File: config.mk
export PLATFORM = ihp-sg13g2
export DESIGN_NAME = stream_serializer
export DESIGN_NICKNAME = d
export VERILOG_FILES = /design/src/rtl/stream_serializer.sv
export SDC_FILE = /design/constraint.sdc
export NUM_CORES = 1
export LEC_CHECK = 0
export BUFFER_PORTS_ARGS = -buffer_cell sg13g2_buf_2
export CAP_MARGIN = 30
export CORE_MARGIN = 35
export CORE_UTILIZATION = 45
export DETAILED_ROUTE_END_ITERATION = 6
export PLACE_DENSITY_LB_ADDON = 0.2
export SKIP_CTS_REPAIR_TIMING = 1
export SLEW_MARGIN = 25
export SYNTH_ARGS = -nofsm -noshare
export SYNTH_HDL_FRONTEND = slang
export SYNTH_SLANG_ARGS = --single-unit
export TNS_END_PERCENT = 20
File: constraint.sdc
create_clock -name clk_i -period 2.45 [get_ports clk_i]
set_clock_uncertainty 0.05 [all_clocks]
set_input_delay 0.49 -clock clk_i [delete_from_list [all_inputs] [get_ports clk_i]]
set_output_delay 0.49 -clock clk_i [all_outputs]
set_load 0.005 [all_outputs]
File: src/rtl/stream_serializer.sv
// Parallel-in, serial-out converter: one Depth-word vector in, Depth words out, slice Depth-1 first.
// Define STREAM_SERIALIZER_FLUSH_EN to add a synchronous, active-high flush_i input.
module stream_serializer #(
    parameter int Width = 16,
    parameter int Depth = 4
) (
    input  logic                   clk_i,
    input  logic                   rst_n_i,
`ifdef STREAM_SERIALIZER_FLUSH_EN
    input  logic                   flush_i,
`endif
    input  logic                   s_valid_i,
    output logic                   s_ready_o,
    input  logic [Width*Depth-1:0] s_data_i,
    input  logic                   s_last_i,
    output logic                   m_valid_o,
    input  logic                   m_ready_i,
    output logic [Width-1:0]       m_data_o,
    output logic                   m_last_o
);

    localparam int              CntW    = (Depth > 1) ? $clog2(Depth) : 1;
    localparam logic [CntW-1:0] LastIdx = CntW'(Depth - 1);

    typedef enum logic {
        IDLE,
        SHIFT
    } state_e;

    state_e                 state_q, state_d;
    logic [Width*Depth-1:0] vec_q, vec_d;
    logic                   lst_q, lst_d;
    logic [CntW-1:0]        cnt_q, cnt_d;
    logic [Width-1:0]       data_q, data_d;
    logic                   flush;
    logic                   cnt_zero;
    logic                   in_xfer;
    logic                   out_xfer;

`ifdef STREAM_SERIALIZER_FLUSH_EN
    assign flush = flush_i;
`else
    assign flush = 1'b0;
`endif

    assign cnt_zero  = (cnt_q == '0);
    assign m_valid_o = (state_q == SHIFT);
    assign m_data_o  = data_q;
    assign m_last_o  = m_valid_o & lst_q & cnt_zero;
    // A new vector may enter in the same cycle the final word of the current one leaves.
    assign s_ready_o = ~flush & ((state_q == IDLE) | (m_valid_o & cnt_zero & m_ready_i));
    assign in_xfer   = s_valid_i & s_ready_o;
    assign out_xfer  = m_valid_o & m_ready_i;

    always_comb begin
        // NOTE: every next-state signal gets its hold value first, so no path can infer a latch.
        state_d = state_q;
        vec_d   = vec_q;
        lst_d   = lst_q;
        cnt_d   = cnt_q;
        data_d  = data_q;
        if (flush) begin
            state_d = IDLE;
            cnt_d   = '0;
        end else if (in_xfer) begin
            state_d = SHIFT;
            vec_d   = s_data_i;
            lst_d   = s_last_i;
            cnt_d   = LastIdx;
            data_d  = s_data_i[(Depth-1)*Width +: Width];
        end else if (out_xfer) begin
            if (cnt_zero) begin
                state_d = IDLE;
            end else begin
                cnt_d  = cnt_q - 1'b1;
                data_d = vec_q[int'(cnt_d)*Width +: Width];
            end
        end
    end

    // NOTE: control and output registers take non-blocking updates under the asynchronous reset.
    always_ff @(posedge clk_i or negedge rst_n_i) begin
        if (!rst_n_i) begin
            state_q <= IDLE;
            cnt_q   <= '0;
            data_q  <= '0;
        end else begin
            state_q <= state_d;
            cnt_q   <= cnt_d;
            data_q  <= data_d;
        end
    end

    // NOTE: the hold register is deliberately not reset; m_valid_o and m_last_o gate its contents.
    always_ff @(posedge clk_i) begin
        vec_q <= vec_d;
        lst_q <= lst_d;
    end

endmodule
==> flow_summary_export.csv, run 1 <==
group,metric,value,unit
grt,gr-total-overflow,0,
grt,grt_pass1_vias,2772,
sta,worstMarginPinSlew,0.393,ns
setup_path,r2r_slack,0.75,ns
routing,dr_total_vias,2497,
power,p_leak,463,nW
final_layout,fin_nets,520,
setup_path,critPathMaxStageDelay,0.40,ns
final_layout,drive_above_1_share,31.0,%
floorplan,coreArea,15200,µm²
final_layout,syn2layout_area_growth,21.5,%
synth,syn_area,7110,µm²
routing,wl_per_cell,29.5,µm
clock_tree,clk_latency,0.34,ns
sta,hold_viol,0,
synth,synth_flop_cell,"dfrbpq_1",
floorplan,die_w,196,µm
floorplan,io_pins,88,
floorplan,chipHeight,196,µm
synth,synthDistinctLibCells,23,
synth,seq_area_frac_synth,57.9,%
grt,grt_usage,4.84,%
grt,grt_max_degree,17,
setup_path,arrival,1.86,ns
sta,finalSetupViolations,0,
setup_path,worstSetupStartpointType,"flop",
setup_path,cp-end-kind,"flop",
routing,drc,0,
routing,wl,13600,µm
floorplan,row_count,32,
outcome,violations,"max-fanout violations",
sta,drv_slew,0,
clock_tree,clock-sinks,84,
synth,synthTopCellsByCount,"dfrbpq_1 (84), mux2_2 (35), mux2_1 (30)",
final_layout,nFillCells,790,
setup_path,crit_chain,"buf_1, buf_1, mux4_1, nand2_1, a22oi_1",
clock_tree,cts_buffers,17,
synth,synth_top_cells_by_area,"dfrbpq_1 (58%), mux2_2 (9.8%), mux4_1 (8.6%)",
routing,ant_nets,0,
setup_path,slowest_stage,"buf_1",
setup_path,path_buf_inv,2,
setup_path,path_class,"flop to flop",
routing,drt_iter0_drc,93,
final_layout,diodes,0,
worst_hold_path,min_path_type,"flop to flop",
grt,antenna_found_initial,0,
setup_path,crit_path_max_fanout,8,
place,dp_hpwl,11200,µm
sta,post-route-period-util,69.3,%
power,ir_drop,10.6,mV
place,portBuffers,87,
sta,post-route-min-period,1.70,ns
sta,grt_setup_unrepaired,"no",
sta,drv_fanout,1,
sta,setup_tns,0,ns
floorplan,dieArea,38300,µm²
place,finalWeightedCongestion,0.524,
routing,via_per_inst,5.42,
power,p_per_area,627,nW/µm²
synth,syn-mean-instance-area,26.3,µm²
grt,grt_first_pass_wirelength,20200,µm
sta,max_freq,589,MHz
clock_tree,clkTransAtPathRegs,0.03,ns
clock_tree,clockBufferDepth,2,
setup_path,required,2.62,ns
clock_tree,htree_levels,4,
synth,synth_seq_cells,84,
synth,synth_cells,270,
clock_tree,cts_root_buf,"buf_4",
outcome,outcome,"finished with violations",
sta,setup_slack,0.752,ns
floorplan,taps,0,
sta,max_slew_margin,84.3,%
place,pre_cts_ws,0.668,ns
synth,synth.top_cell.area_share,57.9,%
routing,dr.pass1.iters,4,
clock_tree,cts_tree,"done",
setup_path,cp_common_cell,"buf_1",
synth,synthMostInstantiatedCell,"dfrbpq_1",
final_layout,final_util,56.9,%
synth,synth.largest_area_cell,"dfrbpq_1",
synth,ys_warn_count,1,
setup_path,crit_family,"buffers and inverters",
floorplan,initial_utilization,46.9,%
run,maxCapViolCount,0,
[tightest hold or removal path, cell delays in order (launching register included)]
cell      delay (ns)
dfrbpq_1        0.18
inv_1           0.03
a22oi_1         0.05
[flip-flops by register name, indices dropped and copies added, names as in the netlist]
name / cells
m_valid_o: 1
lst_q: 1
vec_q: 64
m_data_o: 16
cnt_q: 2
[kinds of logic (layout without fill, tap and decap cells)]
logic type	Yosys count	in the layout	share of synthesized area (%)
flops	84	84	57.9
other cells	1	65	0.102
simple gates	28	28	3.09
buf+inv	36	163	7.02
compound gates	39	39	5.58
mux	81	81	26.1
xor+xnor	1	1	0.204
[power breakdown]
group / internal, W / switching [W] / total, W
Combinational: 0.000958 / 0.000541 / 0.00150
Clock: 0.000507 / 0.000357 / 0.000864
Sequential: 0.00280 / 0.000242 / 0.00304
[stage by stage]
stage	instance area [µm²]	hold slack [ns]	power, W	instances
after floorplan	7570	0.232	0.00427	334
final	8630	0.246	0.00541	461
after global placement	8170	0.235	0.00456	432
after CTS	8630	0.247	0.00546	461
after detailed placement	8170	0.238	0.00459	432
after global routing	8630	0.241	0.00569	461
[worst paths after layout]
| path | from | endpoint | cells past startpoint |
|---|---|---|---|
| worst min register to register | m_data_o[4]$_DFFE_PN0P_ | m_data_o[4]$_DFFE_PN0P_ | 2 |
| worst max-delay path | cnt_q[1]$_DFFE_PN0P_ | m_data_o[15]$_DFFE_PN0P_ | 5 |
| worst max register to register | cnt_q[1]$_DFFE_PN0P_ | m_data_o[15]$_DFFE_PN0P_ | 5 |
| worst min-delay path | m_data_o[4]$_DFFE_PN0P_ | m_data_o[4]$_DFFE_PN0P_ | 2 |
| max in group asynchronous | rst_n_i | m_data_o[9]$_DFFE_PN0P_ | 2 |
| min in group asynchronous | rst_n_i | m_data_o[8]$_DFFE_PN0P_ | 1 |
[cells in the final DEF (no fill, tap or decap)]
master / Yosys / layout
a21o_1: 2 / 2
a21oi_1: 17 / 17
a21oi_2: 1 / 1
a22oi_1: 17 / 17
and2_1: 1 / 1
and3_1: 1 / 1
buf_1: 1 / 27
buf_2: 2 / 89
buf_4: 0 / 1
buf_8: 14 / 16
dfrbpq_1: 84 / 84
inv_1: 18 / 30
mux2_1: 30 / 30
mux2_2: 35 / 35
mux4_1: 16 / 16
nand2_1: 20 / 20
nor2_1: 2 / 2
nor2_2: 1 / 1
nor2b_1: 2 / 2
nor3_1: 1 / 1
o21ai_1: 2 / 2
tiehi: 1 / 65
xnor2_1: 1 / 1
[layout make-up]
type	instances	area, µm²	share of cell area, %
clock buffer	17	392	4.54
clock inverter	12	65.3	0.757
inverter	18	98.0	1.14
multi-input combinational	149	2480	28.8
sequential	84	4120	47.7
tie	65	472	5.47
timing repair buffer	116	1000	11.6
[per-layer routing]
metal | wire (µm) | track usage [%] | vias to the layer above
Metal1 | - | - | 1365
Metal2 | 7310 | 11.7 | 1113
Metal3 | 6220 | 7.99 | 19
Metal4 | 70 | 0 | 0
Metal5 | 0 | 0 | -
No activity file was read; power rests on OpenSTA's default activity.
==> run 2, diff against run 1 <==
- clock period: 2.45 -> 1.5 ns (I/O delays scaled with it)
==> run 2 against run 1 <==
The flow still finishes with violations (max-fanout violations). Die area is the same. Combinational power grew 67%. Register-to-register slack got worse by 0.51 ns. Global-route usage is essentially flat. Core utilization up 0.43 points. Flip-flop and latch count is the same. Setup slack worse by 0.53 ns. Sequential power grew 63%. Worst hold slack got worse by 0.14 ns. Power increased by 64%. Critical endpoint is now m_last_o. Largest cell class unchanged. Highest routed layer unchanged.
==> flow_summary_export.csv, run 2 (synthesized netlist as in run 1, its figures left out) <==
group,metric,value,unit
final_layout,drive_above_1_share,32.5,%
power,p_leak,464,nW
routing,wl,13500,µm
clock_tree,htree_levels,4,
clock_tree,clkTransAtPathRegs,0.04,ns
floorplan,die_w,196,µm
sta,hold_viol,0,
worst_hold_path,holdPathEnd,"vec_q[12]$_DFFE_PP_",
power,clkPwrFrac,15.9,%
run,maxCapViolCount,0,
sta,drv_slew,0,
sta,finalSetupViolations,0,
floorplan,initial_utilization,46.9,%
floorplan,taps,0,
grt,grt_util_metal2,11.4,%
final_layout,fin_nets,523,
sta,max_slew_margin,83.1,%
grt,gr-total-overflow,0,
grt,top_usage_layer,"Metal2",
clock_tree,cts_root_buf,"buf_4",
sta,drv_fanout,1,
sta,grt_setup_unrepaired,"no",
routing,drt_iter0_drc,88,
power,combPwrFrac,28.2,%
setup_path,crit_path_max_fanout,6,
power,p_sw_share,21.0,%
setup_path,reg2reg_to,"m_data_o[0]$_DFFE_PN0P_",
floorplan,coreArea,15200,µm²
floorplan,io_pins,88,
clock_tree,cts_buffers,17,
floorplan,chipHeight,196,µm
routing,wl_metal2,7210,µm
power,power_frac_seq,55.9,%
sta,worstMarginPinSlew,0.425,ns
floorplan,row_count,32,
grt,grt_first_pass_wirelength,20200,µm
setup_path,required,1.15,ns
clock_tree,cts_tree,"done",
grt,antenna_found_initial,0,
routing,drc,0,
final_layout,top_register,"vec_q",
sta,post-route-period-util,84.9,%
clock_tree,clk_latency,0.33,ns
final_layout,layout.cells.most_common,"buf_2",
grt,grt_max_degree,17,
final_layout,multi_input_area,2480,µm²
setup_path,reg2reg_from,"cnt_q[1]$_DFFE_PN0P_",
sta,setup_tns,0,ns
power,switchingPower,0.00186,W
routing,wl_per_cell,29.1,µm
power,ir_drop,13.0,mV
grt,use_metal4,0,%
clock_tree,clock-sinks,84,
final_layout,diodes,0,
outcome,violations,"max-fanout violations",
final_layout,final_cell_mix,"buf_2 (95), dfrbpq_1 (84), tiehi (65)",
worst_hold_path,hp-start,"s_data_i[12]",
final_layout,seqCellArea,4120,µm²
final_layout,fin_area,8690,µm²
power,intPower,0.00700,W
sta,max_freq,785,MHz
final_layout,largest_register_ff_count,64,
setup_path,r2r_slack,0.24,ns
place,dpl_cell_area,8240,µm²
final_layout,syn2layout_area_growth,22.4,%
setup_path,arrival,0.92,ns
setup_path,path_class,"flop to primary output",
setup_path,crit_path_start,"cnt_q[0]$_DFFE_PN0P_",
place,finalWeightedCongestion,0.526,
grt,grt_pass1_vias,2812,
routing,ant_nets,0,
worst_hold_path,hold_depth,2,
setup_path,worstSetupStartpointType,"flop",
routing,dr.pass1.iters,4,
routing,via_per_inst,5.25,
routing,wl_metal3,6180,µm
sta,post-route-min-period,1.27,ns
worst_hold_path,min_path_type,"primary input to flop",
final_layout,nFillCells,776,
routing,wl_metal4,109,µm
grt,grt_usage,4.80,%
floorplan,dieArea,38300,µm²
grt,use_metal3,8.08,%
sta,whs,0.106,ns
setup_path,cp-end-kind,"primary output",
place,dp_hpwl,11000,µm
power,p_per_area,1020,nW/µm²
routing,dr_total_vias,2436,
place,portBuffers,87,
clock_tree,clockBufferDepth,2,
outcome,outcome,"finished with violations",
power,total_power,0.00887,W
setup_path,worstRegToRegCells,5,
-- run 2: metal layers --
layer | share of wire [%] | up-vias
Metal1 | - | 1360
Metal2 | 53 | 1058
Metal3 | 46 | 18
Metal4 | 0.81 | 0
Metal5 | 0 | -
-- run 2: power groups by stage --
stage / clock network, W / logic [W] / registers [W]
final: 0.00141 / 0.00250 / 0.00496
after global placement: 0 / 0.00250 / 0.00498
after global routing: 0.00153 / 0.00272 / 0.00506
after detailed placement: 0 / 0.00252 / 0.00502
after floorplan: 0 / 0.00211 / 0.00487
after CTS: 0.00145 / 0.00255 / 0.00498
-- run 2: layout make-up --
class	instances	area share [%]
Timing Repair Buffer	119	12.3
Clock buffer	17	4.51
Tie cell	65	5.43
Multi-Input combinational cell	149	28.6
Clock inverter	12	0.751
Sequential cell	84	47.3
Inverter	18	1.13
-- run 2: worst max-delay path by stage --
stage | to | slack [ns]
after floorplan | vec_q[23]$_DFFE_PP_ | 0.45
after global placement | vec_q[20]$_DFFE_PP_ | 0.17
after detailed placement | vec_q[33]$_DFFE_PP_ | 0.17
after CTS | m_last_o | 0.21
after global routing | s_ready_o | 0.15
final | m_last_o | 0.23
-- run 2: metrics by stage --
stage	setup WS, ns	cells	utilization, %
floorplan	0.448	334	-
global placement	0.171	435	54.4
detailed placement	0.166	435	54.4
CTS	0.210	464	57.4
global route	0.148	464	57.4
finish	0.227	464	57.4
-- run 2: worst max-delay path: stages (launching register included) --
cell,delay (ns)
dfrbpq_1,0.24
nor2_2,0.13
and3_1,0.15
buf_2,0.08
